### src/rtl/if_fetch_pkg.sv
// if_fetch_pkg: shared constants and types for the instruction fetch stage
package if_fetch_pkg;
  localparam logic [31:0] INST_NOP = 32'h0;
  localparam logic [31:0] PC_STEP = 32'd4;
  localparam int FETCH_DEPTH = 2;
  typedef struct packed {
    logic [31:0] pc;
    logic [31:0] inst;
  } fetch_pair_t;
endpackage

### src/rtl/if_fetch_fifo2.sv
// fetch_fifo2: 2-entry synchronous FIFO with flush, count and combinational head
module fetch_fifo2 #(
  parameter int W = 32
) (
  input  logic         clk,
  input  logic         rst,
  input  logic         push,
  input  logic         pop,
  input  logic         flush,
  input  logic [W-1:0] din,
  output logic [W-1:0] head,
  output logic [1:0]   count
);
  logic [W-1:0] mem0, mem1;
  assign head = mem0;
  always_ff @(posedge clk) begin
    if (!rst || flush) count <= 2'd0;
    else count <= count + 2'(push) - 2'(pop);
    if (pop) mem0 <= (push && count == 2'd1) ? din : mem1;
    else if (push && count == 2'd0) mem0 <= din;
    if (push && count == (pop ? 2'd2 : 2'd1)) mem1 <= din;
  end
endmodule

### src/rtl/if_fetch.sv
// if_fetch: credit-limited sequential instruction fetch with redirect and response discard
module if_fetch
  import if_fetch_pkg::*;
#(
  parameter logic [31:0] RESET_PC = 32'h0000_0000,
  parameter int DEPTH = FETCH_DEPTH
) (
  input  logic        clk,
  input  logic        rst,
  input  logic        stall_i,
  input  logic        branchEnable_i,
  input  logic [31:0] branchAddr_i,
  output logic        imemReq_o,
  output logic [31:0] imemAddr_o,
  input  logic        imemGnt_i,
  input  logic        imemRvalid_i,
  input  logic [31:0] imemRdata_i,
  output logic        instValid_o,
  output logic [31:0] inst_o,
  output logic [31:0] pc_o
);
  logic [31:0] fetch_pc, pcq_head;
  fetch_pair_t outq_head;
  logic [1:0] outstanding, kill_cnt, pcq_cnt, outq_cnt;
  logic pop, grant, rsp, drop;
  assign pop = instValid_o & ~stall_i & ~branchEnable_i;
  assign imemReq_o = rst & ~branchEnable_i &
    ({1'b0, outstanding} + {1'b0, outq_cnt} - {2'b0, pop} < 3'(DEPTH));
  assign imemAddr_o = fetch_pc;
  assign grant = imemReq_o & imemGnt_i;
  assign rsp = rst & imemRvalid_i;
  // a response arriving in the redirect cycle belongs to the old path
  assign drop = (kill_cnt != 2'd0) | branchEnable_i;
  assign instValid_o = rst & (outq_cnt != 2'd0);
  assign {pc_o, inst_o} = instValid_o ? outq_head : {32'h0, INST_NOP};
  always_ff @(posedge clk)
    if (!rst) begin
      fetch_pc <= RESET_PC;
      outstanding <= 2'd0;
      kill_cnt <= 2'd0;
    end else begin
      outstanding <= outstanding + 2'(grant) - 2'(rsp);
      if (branchEnable_i) begin
        fetch_pc <= branchAddr_i & ~32'd3;
        kill_cnt <= outstanding - 2'(rsp);
      end else begin
        if (grant) fetch_pc <= fetch_pc + PC_STEP;
        if (rsp && kill_cnt != 2'd0) kill_cnt <= kill_cnt - 2'd1;
      end
    end
  fetch_fifo2 #(.W(32)) pcq (
    .clk(clk), .rst(rst), .push(grant), .pop(rsp), .flush(1'b0),
    .din(fetch_pc), .head(pcq_head), .count(pcq_cnt)
  );
  fetch_fifo2 #(.W($bits(fetch_pair_t))) outq (
    .clk(clk), .rst(rst), .push(rsp & ~drop), .pop(pop), .flush(branchEnable_i),
    .din({pcq_head, imemRdata_i}), .head(outq_head), .count(outq_cnt)
  );
  assert property (@(posedge clk) rsp |-> pcq_cnt != 2'd0);
endmodule

### config.mk
export PLATFORM = ihp-sg13g2
export DESIGN_NAME = if_fetch
export DESIGN_NICKNAME = d
export VERILOG_FILES = /design/src/rtl/if_fetch_pkg.sv /design/src/rtl/if_fetch_fifo2.sv /design/src/rtl/if_fetch.sv
export SDC_FILE = /design/constraint.sdc
export NUM_CORES = 1
export LEC_CHECK = 0
export BUFFER_PORTS_ARGS = -buffer_cell sg13g2_buf_2
export CORE_MARGIN = 24
export CORE_UTILIZATION = 45
export CTS_CLUSTER_DIAMETER = 100
export DETAILED_ROUTE_END_ITERATION = 7
export PLACE_DENSITY = 0.73
export SETUP_SLACK_MARGIN = 0.4
export SYNTH_ARGS = -nofsm -noshare
export SYNTH_HDL_FRONTEND = slang
export SYNTH_SLANG_ARGS = --single-unit
### constraint.sdc
create_clock -name clk -period 1.8 [get_ports clk]
set_input_delay 0.18 -clock clk [delete_from_list [all_inputs] [get_ports clk]]
set_output_delay 0.18 -clock clk [all_outputs]
set_load 0.1 [all_outputs]
# Word-level counts from Yosys, hierarchy flattened
# Index checks and enable logic that the tools add are counted.
totals:
  ff_bits: 232
  inputBits: 70
  wordCells: 70
classes:
  add_sub_neg: 11
  magnitude_cmp: 1
  n_eq_ne: 4
  n_mux: 13
  bitwise_logic: 13
  reduce_logical: 18
op_table:
  columns: ["op", "n"]
  rows:
  - ["$mux 64", 4]
  - ["$mux 32", 5]
  - ["$add 32x3->32 const B", 1]
  - ["$reduce_bool 2->1", 6]
  - ["$and 1x1->1", 8]
  - ["$mux 2", 4]
  - ["$sub 2x1->2", 4]
  - ["$logic_and 1x1->1", 7]
  - ["$add 2x1->2", 3]
  - ["$eq 2x1->1 const B", 2]
  - ["$eq 2x2->1", 2]
  - ["$logic_not 2->1", 2]
  - ["$not 1->1", 4]
  - ["$add 2x2->3", 1]
  - ["$lt 3x2->1 const B", 1]
  - ["$sub 3x1->3", 1]
  - ["$reduce_or 2->1", 1]
  - ["$sub 2x1->2 const B", 1]
  - ["$logic_not 1->1", 1]
  - ["$logic_or 1x1->1", 1]
  - ["$or 1x1->1", 1]

# Longest topological paths before layout
# Gate-level depths: netlist of the first run.
depth:
  word_depth: 11
  depth_mapped: 10
  depth_no_buf: 5

# By module
# From an unflattened synthesis of the first run, not the netlist that was laid out.
hier_totals:
  cells_unflattened: 1299
  area_unflattened_um2: 23341.3
by_module_without_submodules:
  columns: ["mod", "instances", "cells_per_inst", "area_each_um2", "seq_area_each_um2"]
  rows:
  - ["fetch_fifo2 (outq)", 1, 738, 13385.4, 6368.5]
  - ["fetch_fifo2 (pcq)", 1, 227, 5104.4, 3233.3]
  - ["if_fetch", 1, 334, 4851.6, 1665.6]

# Worst setup path before layout of the first run
# No wires, ideal clock.
synth_timing:
  path_type: "in2out"
  startpoint: "in stall_i"
  endpoint: "out imemReq_o"
  arrival_time_ns: 1.598
  required_time_ns: 1.620
  path_slack_ns: 0.022
  cell_stages: 5
  path_buffers: 2
  cell_sequence: "buf_8 o21ai_1 a21oi_2 buf_2 nor3_1"
synth_between:
  elab_chain_len: 6
synth_lines:
  columns: ["item", "line", "source"]
  rows:
  - ["from (decl)", "if_fetch.sv:10", "input logic stall_i,"]
  - ["$not 1->1", "if_fetch.sv:26", "assign pop = instValid_o & ~stall_i & ~branchEnable_i;"]
  - ["$and 1x1->1 (2 in series)", "if_fetch.sv:26", null]
  - ["$sub 3x1->3", "if_fetch.sv:28", "({1'b0, outstanding} + {1'b0, outq_cnt} - {2'b0, pop} < 3'(DEPTH));"]
  - ["$lt 3x2->1", "if_fetch.sv:28", null]
  - ["$and 1x1->1", "if_fetch.sv:27", "assign imemReq_o = rst & ~branchEnable_i &"]
  - ["to (decl)", "if_fetch.sv:13", "output logic imemReq_o,"]
# Every way passes these cells.

# Worst setup path in the final report of the first run
layout_timing:
  startpoint: "reg fetch_pc[6], in the netlist imemAddr_o[6]"
  endpoint: "reg fetch_pc[25], in the netlist imemAddr_o[25]"
layout_between:
  elab_chain_len: 3
layout_lines:
  columns: ["item", "line", "source"]
  rows:
  - ["from (decl)", "if_fetch.sv:22", "logic [31:0] fetch_pc, pcq_head;"]
  - ["from (signal assigned)", "if_fetch.sv:44", "fetch_pc <= branchAddr_i & ~32'd3;"]
  - ["from (signal assigned)", "if_fetch.sv:47", "if (grant) fetch_pc <= fetch_pc + PC_STEP;"]
  - ["$add 32x3->32", "if_fetch.sv:47", null]
  - ["$mux 32", "if_fetch.sv:47", null]
  - ["$mux 32", "if_fetch.sv:43", "if (branchEnable_i) begin"]
# Every way passes these cells. The select of a mux whose other input is x is not followed.
# A chain may end at the register's enable or synchronous reset.

==> impl_summary.txt, run 1 <==
----------------------------------------------------
[Timing]
  Final number of hold-violating endpoints ... 0
  Final-layout setup total negative slack ... 0 ns
  Unrepaired setup endpoints after global routing ... yes
  Max Fclk ... 708.9 MHz
  Max-slew violation total from the final report ... 0
  Slew headroom ... 0.8777
  Crit share post-route ... 0.7837
  Total of endpoints with negative setup slack in the final report ... 0
  Least setup slack across all paths after layout ... 0.3893 ns
  Minimum clock period ... 1.411 ns
  Number of max-fanout violations in the final report ... 0
  Worst Tran Pin Value ... 0.3067 ns
  Maximum clock skew at final layout ... 0.008499 ns

[Finish]
  Most common cell after layout, fill and taps aside ... sg13g2_tiehi
  Synthesis-to-finish area growth ... 36.64%
  Most frequent cells in the layout ... sg13g2_tiehi, sg13g2_mux2_1, sg13g2_dfrbpq_1
  Fraction of layout cells with a size suffix above 1 ... 0.2495
  ANT cells ... 0
  Total Nets Final ... 1542

[Synthesis]
  Post-synthesis cell area ... 0.02041 mm2
  Number of cells produced by synthesis ... 997
  Count of warnings emitted by yosys ... 1
  Leading post-synthesis cells by cell area ... sg13g2_dfrbpq_1, sg13g2_mux2_1, sg13g2_and2_1, sg13g2_a221oi_1, sg13g2_buf_4
  Post-Syn Area per Cell ... 20.47 um2
  Cell type with the largest total area after synthesis ... sg13g2_dfrbpq_1
  Area share of the largest cell type after synthesis ... 0.5329
  Synth Register Bits ... 222
  Portion of the post-synthesis area used by sequential elements ... 0.5329
  Post-synthesis cell type count ... 40

[Clock network]
  Root Driver ... sg13g2_buf_8
  Clock slew at reported path FFs ... 0.03 ns
  Skew-Pair Late Insertion Delay ... 0.30 ns
  Clock tree from TritonCTS ... built
  Maximum clock path buffer count ... 3
  CTS HTree Levels ... 2
  Clock tree sinks ... 222
  TritonCTS buffer count ... 33

[Hold path]
  Hold Crit Class ... in2reg

[Global route]
  Pin count of the biggest net entering global routing ... 9
  Vias in the first global route ... 8678
  First-pass GRT wire length ... 59600 um
  Overflow after GRT ... 0
  Overall fraction of global-route tracks in use ... 0.07326
  Number of antenna violations at the first check in global routing ... 0

[Critical path]
  Largest fanout on the critical path ... 6
  Worst path top cell family by delay ... simple AND/OR/NAND/NOR gates
  Delay of the slowest critical-path stage ... 0.30 ns
  Cell with the largest stage delay on the worst path ... sg13g2_or4_1
  Data required time of the critical path ... 1.97 ns
  Data arrival time of the critical path ... 1.58 ns
  Category of the worst setup path capture point ... flop
  Cell chain of the critical path ... nand4_1, or3_2, or4_1, buf_1, or4_1, nand4_1
  Register-to-register setup slack ... 0.39 ns
  CP Class ... reg2reg
  Buffers plus inverters on the worst setup path ... 1
  Kind of launch point of the worst setup path ... flop

[Power]
  Power density over cell area ... 490.1 mW/mm2
  Largest vdd supply drop ... 18.36 mV
  Leakage power summed over all cells ... 1.294 uW
  Design Power ... 13670 uW

[Die]
  Die width ... 261.0 um
  Area enclosed by the die boundary ... 0.06810 mm2
  Number of core rows ... 55
  Well-Tap Cells ... 0
  Core outline area ... 0.04421 mm2
  Number of ports placed on the die boundary ... 168
  Effective utilization at floorplan ... 0.4616
  Die Span Y ... 261.0 um

[Detailed routing]
  DRC ... 0
  Detailed-router iteration count before antenna repair ... 4
  Total Wirelength ... 38750 um
  ANT nets after route ... 0
  Detailed-route via count ... 8164
  DRC marker count from the first detailed-route iteration ... 423
  Wire length per cell ... 26.34 um
  Avg Vias per Cell ... 5.550

[Place]
  Worst setup timing slack at the placement stage ... 0.1784 ns
  RD Place Congestion ... 0.5488
  Detail Placement HPWL ... 30230 um
  Number of buffer cells added on primary ports ... 161

[Run status]
  Status ... finished, final reports clean

[Run]
  Max Cap Violations ... 0

----------------------------------------------------
==> state kept, by name (all words and copies together), names as in the netlist <==
signal,flops
outq.head,62
outq.mem1,62
imemAddr_o,30
pcq.head,30
pcq.mem1,30
kill_cnt,2
outq.count,2
outstanding,2
pcq.count,2
==> metal layers <==
layer / global-route usage / up-vias / wire length, um
Metal3: 0.1237 / 185 / 17910
Metal1: - / 4349 / -
Metal2: 0.1736 / 3628 / 19790
Metal4: 0.0005671 / 2 / 1020
Metal5: 0 / - / 24
==> path summary, 6_finish.rpt <==
kind                    start              to  cells after the start
max reg2reg     imemAddr_o[6]  imemAddr_o[25]                      6
min reg2reg      pcq.mem1[26]    pcq.head[26]                      2
min          branchAddr_i[10]  imemAddr_o[10]                      3
max             imemAddr_o[6]  imemAddr_o[25]                      6
==> Yosys cell counts <==
master / n
sg13g2_or3_1: 3
sg13g2_nand2_1: 20
sg13g2_nor3_2: 2
sg13g2_buf_1: 26
sg13g2_nor2_2: 1
sg13g2_nand3_1: 22
sg13g2_nor4_2: 5
sg13g2_and3_1: 6
sg13g2_or4_1: 4
sg13g2_xor2_1: 1
sg13g2_inv_2: 1
sg13g2_nand2b_1: 3
sg13g2_mux2_1: 218
sg13g2_dfrbpq_1: 222
sg13g2_nor2b_1: 7
sg13g2_a22oi_1: 10
sg13g2_nor4_1: 11
sg13g2_inv_1: 74
sg13g2_and4_1: 5
sg13g2_tielo: 1
sg13g2_and2_1: 65
sg13g2_buf_2: 29
sg13g2_buf_16: 1
sg13g2_a21oi_2: 4
sg13g2_buf_4: 28
sg13g2_xnor2_1: 11
sg13g2_a221oi_1: 34
sg13g2_nand2b_2: 1
sg13g2_nand4_1: 17
sg13g2_nand3b_1: 1
sg13g2_or2_1: 2
sg13g2_tiehi: 1
sg13g2_nand2_2: 1
sg13g2_o21ai_1: 32
sg13g2_nor2_1: 49
sg13g2_a21o_1: 3
sg13g2_mux2_2: 1
sg13g2_a21oi_1: 34
sg13g2_nor3_1: 24
sg13g2_buf_8: 17
==> cells by family (layout without fill, tap and decap cells) <==
kind of cell | Yosys count | after routing | share of synthesized area
buffers and inverters | 176 | 426 | 0.08402
XOR/XNOR | 12 | 12 | 0.008535
flip-flops | 222 | 222 | 0.5329
multiplexers | 219 | 219 | 0.1948
other | 2 | 226 | 0.0007113
AO/OA/AOI/OAI | 117 | 117 | 0.06355
AND/OR/NAND/NOR | 249 | 249 | 0.1155
==> stage by stage <==
step,area (um2),hold slack [ns],utilization,std cells
2_1_floorplan,22090,0.2766,-,1221
3_3_place_gp,25470,0.2886,0.5762,1391
3_5_place_dp,25470,0.2920,0.5762,1391
4_1_cts,27210,0.04037,0.6154,1437
5_1_grt,27890,0.04113,0.6308,1471
6_report,27890,0.06375,0.6308,1471
==> repair_timing <==
action	4_1_cts	5_1_grt
pin swaps	3	20
hold buffers	0	0
resized for setup	61	71
setup endpoints to repair	176	208
setup buffers	12	34
==> area by class of cell <==
| type | count | area, um2 |
|---|---|---|
| timing repair buffer | 317 | 5554 |
| clock buffer | 33 | 1388 |
| clock inverter | 1 | 7.258 |
| fill | 2059 | 16320 |
| sequential | 222 | 10930 |
| inverter | 75 | 411.9 |
| multi-input combinational | 597 | 7953 |
| tie | 226 | 1640 |
==> worst reg2reg max path: cells and delay by family, from the launching register on <==
kind	cells	stage delay (ns)
buf+inv	1	0.11
simple gates	5	0.99
flops	1	0.20
==> report_power, final <==
group          internal [uW]  total (uW)  switching, uW
clock                   2450        3810           1350
sequential              7900        8260            366
combinational            832        1600            764
total                  11200       13700           2480
Power figures use the tool's default switching activity.
==> run 2: changes to the inputs <==
Clock period 1.8 ns to 1.3 ns, I/O delays scaled along.
==> impl_summary.txt, run 2 (synthesis gave the netlist of run 1 again) <==
----------------------------------------------------
[Critical path]
  CP Class ... reg2reg
  R2r startpoint ... outq.count[1]
  Register-to-register setup slack ... -0.11 ns
  Largest fanout on the critical path ... 4
  Worst path depth ... 11
  R2R Path End ... imemAddr_o[9]
  Cell chain of the critical path ... buf_2, buf_8, o21ai_1, a21oi_2, buf_8, buf_1, buf_8, nor2_2, buf_8, a22oi_1, a21oi_1
  Worst path top cell family by delay ... buffers and inverters
  Capturing element of the worst setup path ... imemAddr_o[9]
  Data arrival time of the critical path ... 1.57 ns
  Data required time of the critical path ... 1.47 ns
  Category of the worst setup path capture point ... flop
  Buffers plus inverters on the worst setup path ... 6
  Crit path launch ... outq.count[1]
  Delay of the slowest critical-path stage ... 0.19 ns
  Depth of the worst register-to-register path ... 11
  Kind of launch point of the worst setup path ... flop
  Cell occurring most often along the worst timing path ... sg13g2_buf_8
  Cell with the largest stage delay on the worst path ... sg13g2_dfrbpq_2

[Detailed routing]
  Avg Vias per Cell ... 5.596
  Wire length per cell ... 27.71 um
  DRC marker count from the first detailed-route iteration ... 469
  DRC ... 0
  Total Wirelength ... 42460 um
  Detailed-route via count ... 8573
  ANT nets after route ... 0
  Detailed-router iteration count before antenna repair ... 4

[Finish]
  Most common cell after layout, fill and taps aside ... sg13g2_tiehi
  Area of combinational cells with multiple inputs ... 0.008139 mm2
  ANT cells ... 0
  Total Nets Final ... 1603
  Fillcell total ... 1787
  Fraction of layout cells with a size suffix above 1 ... 0.3068
  Most frequent cells in the layout ... sg13g2_tiehi, sg13g2_mux2_1, sg13g2_dfrbpq_1
  Share of the core filled with cells ... 0.6977
  Synthesis-to-finish area growth ... 51.14%
  Final standard cell count with taps included and fillers excluded ... 1532
  Area of all sequential standard cells ... 0.01094 mm2

[Timing]
  Slew headroom ... 0.8957
  Crit share post-route ... 1.081
  Final number of hold-violating endpoints ... 0
  Least setup slack across all paths after layout ... -0.1052 ns
  Unrepaired setup endpoints after global routing ... yes
  Final-layout setup total negative slack ... -5.607 ns
  Minimum clock period ... 1.405 ns
  Max Fclk ... 711.7 MHz
  Max-slew violation total from the final report ... 0
  Number of max-fanout violations in the final report ... 0
  Maximum clock skew at final layout ... 0.005762 ns
  Worst Tran Pin Value ... 0.2616 ns
  Total of endpoints with negative setup slack in the final report ... 188

[Power]
  Power density over cell area ... 624.8 mW/mm2
  Largest vdd supply drop ... 6.764 mV
  Design Power ... 19270 uW
  Leakage power summed over all cells ... 1.208 uW

[Clock network]
  CTS HTree Levels ... 2
  Maximum clock path buffer count ... 3
  Skew-Pair Late Insertion Delay ... 0.30 ns
  Clock slew at reported path FFs ... 0.03 ns
  TritonCTS buffer count ... 33
  Clock tree sinks ... 222
  Root Driver ... sg13g2_buf_8
  Clock tree from TritonCTS ... built

[Global route]
  First-pass GRT wire length ... 61630 um
  Pin count of the biggest net entering global routing ... 9
  Vias in the first global route ... 8894
  Overflow after GRT ... 0
  Number of antenna violations at the first check in global routing ... 0
  Overall fraction of global-route tracks in use ... 0.07625

[Run status]
  Status ... finished with violations
  Violations in the final reports ... negative setup slack

[Place]
  Number of buffer cells added on primary ports ... 161
  Detail Placement HPWL ... 31680 um
  Placed cells ... 1416
  RD Place Congestion ... 0.5427

[Die]
  Number of core rows ... 55
  Area enclosed by the die boundary ... 0.06810 mm2
  Core outline area ... 0.04421 mm2
  Die Span Y ... 261.0 um
  Effective utilization at floorplan ... 0.4616
  Well-Tap Cells ... 0
  Die width ... 261.0 um
  Number of ports placed on the die boundary ... 168

[Run]
  Max Cap Violations ... 0

[Hold path]
  Hold depth ... 2
  Hold path startpoint ... imemRdata_i[4]
  Hold Crit Class ... in2reg

----------------------------------------------------
## run 2: routing by layer
metal / share of wire / vias to the layer above / wire length (um) / global-route usage
Metal3: 0.45 / 220 / 18990 / 0.1278
Metal1: - / 4493 / - / -
Metal5: 0 / - / 0 / 0
Metal2: 0.52 / 3860 / 22200 / 0.1816
Metal4: 0.030 / 0 / 1269 / 0.0008822
## run 2: cell type report
class / instances / area share
Inverter: 75 / 0.01388
Clock inverter: 1 / 0.0002353
Multi-Input combinational cell: 597 / 0.2639
Timing Repair Buffer: 378 / 0.2692
Tie cell: 226 / 0.05318
Clock buffer: 33 / 0.04500
Sequential cell: 222 / 0.3546
## run 2: timing repair
item,CTS,global route
pin swaps,27,31
endpoints found under the hold margin,2,4
setup buffers,24,52
setup endpoints to repair,313,314
hold buffers,2,4
gates resized for setup,63,174
## run 2: how the worst min path moves through the flow
stage / endpoint / slack, ns
2_1_floorplan: imemAddr_o[21] / 0.24
6_report: outq.mem1[4] / 0.03
3_5_place_dp: pcq.head[31] / 0.30
5_1_grt: outq.mem1[13] / 0.003
3_3_place_gp: pcq.head[24] / 0.29
4_1_cts: imemAddr_o[12] / 0.000001
## run 2: per-stage QoR
step | hold WS (ns) | cell area, um2 | setup slack, ns
finish | 0.03143 | 30840 | -0.1052
global route | 0.002606 | 30840 | -0.1744
CTS | 0.000001110 | 28790 | -0.07106
detailed placement | 0.2953 | 26580 | -0.008062
global placement | 0.2901 | 26580 | 0.009646
floorplan | 0.2356 | 23170 | -0.1790
## run 2: where the power goes
group | switching [uW] | total, uW | internal, uW
logic | 1150 | 2560 | 1410
clock network | 1880 | 5280 | 3400
registers | 501 | 11400 | 10900
total | 3530 | 19300 | 15700
==> run 3: changes to the inputs <==
Settings changed: CORE_UTILIZATION 45 to 55, PLACE_DENSITY 0.73 to 0.86.
==> impl_summary.txt, run 3 (synthesis gave the netlist of run 1 again) <==
----------------------------------------------------
[Global route]
  Fraction of Metal2 tracks used by global routing ... 0.3058
  Pin count of the biggest net entering global routing ... 9
  Vias in the first global route ... 9724
  First-pass GRT wire length ... 76220 um
  Overall fraction of global-route tracks in use ... 0.1148
  Overflow after GRT ... 0
  Global route hottest layer ... Metal2
  Metal3 layer usage reported by global route ... 0.1603
  GR Metal4 Demand/Resource ... 0.01003
  Number of antenna violations at the first check in global routing ... 0

[Timing]
  Crit share post-route ... 1.270
  Slew headroom ... 0.8968
  Least setup slack across all paths after layout ... -0.3512 ns
  Final-layout setup total negative slack ... -20.82 ns
  Hold slack ... 0.02499 ns
  Unrepaired setup endpoints after global routing ... yes
  Minimum clock period ... 1.651 ns
  Total of endpoints with negative setup slack in the final report ... 215
  Final number of hold-violating endpoints ... 0
  Max Fclk ... 605.6 MHz
  Maximum clock skew at final layout ... 0.009977 ns
  Number of max-fanout violations in the final report ... 0
  Worst Tran Pin Value ... 0.2587 ns
  Max-slew violation total from the final report ... 0

[Critical path]
  Worst path top cell family by delay ... simple AND/OR/NAND/NOR gates
  Data required time of the critical path ... 1.47 ns
  Cell with the largest stage delay on the worst path ... sg13g2_nor2b_2
  R2R Path End ... pcq.head[11]
  CP Class ... reg2reg
  Depth of the worst register-to-register path ... 9
  Buffers plus inverters on the worst setup path ... 4
  Data arrival time of the critical path ... 1.82 ns
  Delay of the slowest critical-path stage ... 0.23 ns
  Cell chain of the critical path ... nor2b_1, nor2b_2, buf_2, nand4_1, buf_4, buf_1, buf_8, nor2_1, a221oi_1
  Kind of launch point of the worst setup path ... flop
  R2r startpoint ... outstanding[1]
  Category of the worst setup path capture point ... flop
  Register-to-register setup slack ... -0.35 ns
  Largest fanout on the critical path ... 7

[Finish]
  Fraction of layout cells with a size suffix above 1 ... 0.3410
  Total Nets Final ... 1672
  Fillcell total ... 670
  ANT cells ... 0
  Most frequent cells in the layout ... sg13g2_tiehi, sg13g2_mux2_1, sg13g2_dfrbpq_1
  Share of the core filled with cells ... 0.9116
  Synthesis-to-finish area growth ... 62.49%
  Post-layout instance area ... 0.03316 mm2
  Most common cell after layout, fill and taps aside ... sg13g2_tiehi

[Detailed routing]
  DRC marker count from the first detailed-route iteration ... 1174
  Avg Vias per Cell ... 6.785
  Detailed-router iteration count before antenna repair ... 4
  DRC ... 0
  Total Wirelength ... 65960 um
  ANT nets after route ... 0
  Detailed-route via count ... 10860
  Wire length per cell ... 41.20 um

[Die]
  Area enclosed by the die boundary ... 0.05790 mm2
  Effective utilization at floorplan ... 0.5610
  Number of core rows ... 50
  Number of ports placed on the die boundary ... 168
  Die width ... 240.6 um
  Core outline area ... 0.03638 mm2
  Die Span Y ... 240.6 um
  Well-Tap Cells ... 0

[Run status]
  Status ... finished with violations
  Violations in the final reports ... negative setup slack

[Clock network]
  CTS HTree Levels ... 2
  Clock slew at reported path FFs ... 0.03 ns
  TritonCTS buffer count ... 33
  Root Driver ... sg13g2_buf_8
  Skew-Pair Late Insertion Delay ... 0.31 ns
  Clock tree sinks ... 222
  Maximum clock path buffer count ... 3
  Clock tree from TritonCTS ... built

[Place]
  RD Place Congestion ... 0.5559
  Detail Placement HPWL ... 32030 um
  Number of buffer cells added on primary ports ... 161
  Instance area after placement ... 0.02649 mm2

[Hold path]
  Hold depth ... 3
  Hold Crit Class ... in2reg
  Hold path startpoint ... branchAddr_i[18]
  Destination of the worst hold path ... imemAddr_o[18]

[Power]
  Power density over cell area ... 608.4 mW/mm2
  Largest vdd supply drop ... 5.970 mV
  Internal Dissipation ... 15960 uW
  Power spent charging and discharging nets ... 4219 uW
  Leakage power summed over all cells ... 0.7133 uW
  Combinational share of power ... 0.155
  Sw Share ... 0.2091
  Fraction of power consumed by sequential logic ... 0.574
  Part of the total power dissipated in the clock network ... 0.271

[Run]
  Max Cap Violations ... 0

----------------------------------------------------
run 3: cell types whose count changed in the layout (fill, tap and decap cells not counted), moves of 5 or more:
cell and change:
sg13g2_buf_1 +7, sg13g2_buf_16 +47, sg13g2_buf_8 -5, sg13g2_buf_2 +23
run 3: what timing repair did:
action | in CTS | in global routing
resized for setup | 173 | 251
pin swaps | 79 | 56
setup buffers | 72 | 60
hold buffers | 3 | 2
setup endpoints to repair | 311 | 316
endpoints found under the hold margin | 3 | 2
run 3: stage by stage:
stage | total power (uW) | setup slack (ns) | cells
after floorplan | 13030 | -0.1790 | 1221
after global placement | 13600 | 0.02710 | 1430
after detailed placement | 13750 | -0.04660 | 1430
after CTS | 19200 | -0.007095 | 1539
after global routing | 20600 | -0.3620 | 1601
final | 20180 | -0.3512 | 1601
run 3: final cells by class:
class	instances	area, um2	area share
repair buffers	447	10530	0.3176
multi-input cells	597	8217	0.2478
inverters	75	439.1	0.01324
flip-flops and latches	222	10940	0.3298
tie cells	226	1640	0.04946
clock buffers	33	1388	0.04186
clock inverters	1	7.258	0.0002189
run 3: tightest hold or removal path: stages:
cell            delay (ns)
sg13g2_buf_2          0.06
sg13g2_o21ai_1        0.08
sg13g2_a21oi_1        0.04
run 3: power by group through the flow:
stage | combinational, uW | sequential, uW | clock [uW]
after global placement | 2160 | 11400 | 0
after floorplan | 1550 | 11500 | 0
after CTS | 2440 | 11400 | 5310
after global routing | 3260 | 11700 | 5680
final | 3130 | 11600 | 5470
after detailed placement | 2240 | 11500 | 0
run 3: how the worst max path moves through the flow:
stage / from / endpoint / slack, ns / cells after the start
after CTS: outq.count[0] / pc_o[12] / -0.007 / 7
after global placement: outq.count[1] / outq.mem1[18] / 0.03 / 7
after floorplan: imemAddr_o[5] / imemAddr_o[22] / -0.18 / 9
after global routing: outstanding[1] / pcq.head[11] / -0.36 / 9
final: outstanding[1] / pcq.head[11] / -0.35 / 9
after detailed placement: outq.count[1] / outq.mem1[19] / -0.05 / 7
run 3: routing by layer:
| layer | vias up | wire length [um] |
|---|---|---|
| Metal2 | 5286 | 32750 |
| Metal3 | 918 | 24590 |
| Metal5 | - | 139 |
| Metal1 | 4633 | - |
| Metal4 | 25 | 8477 |
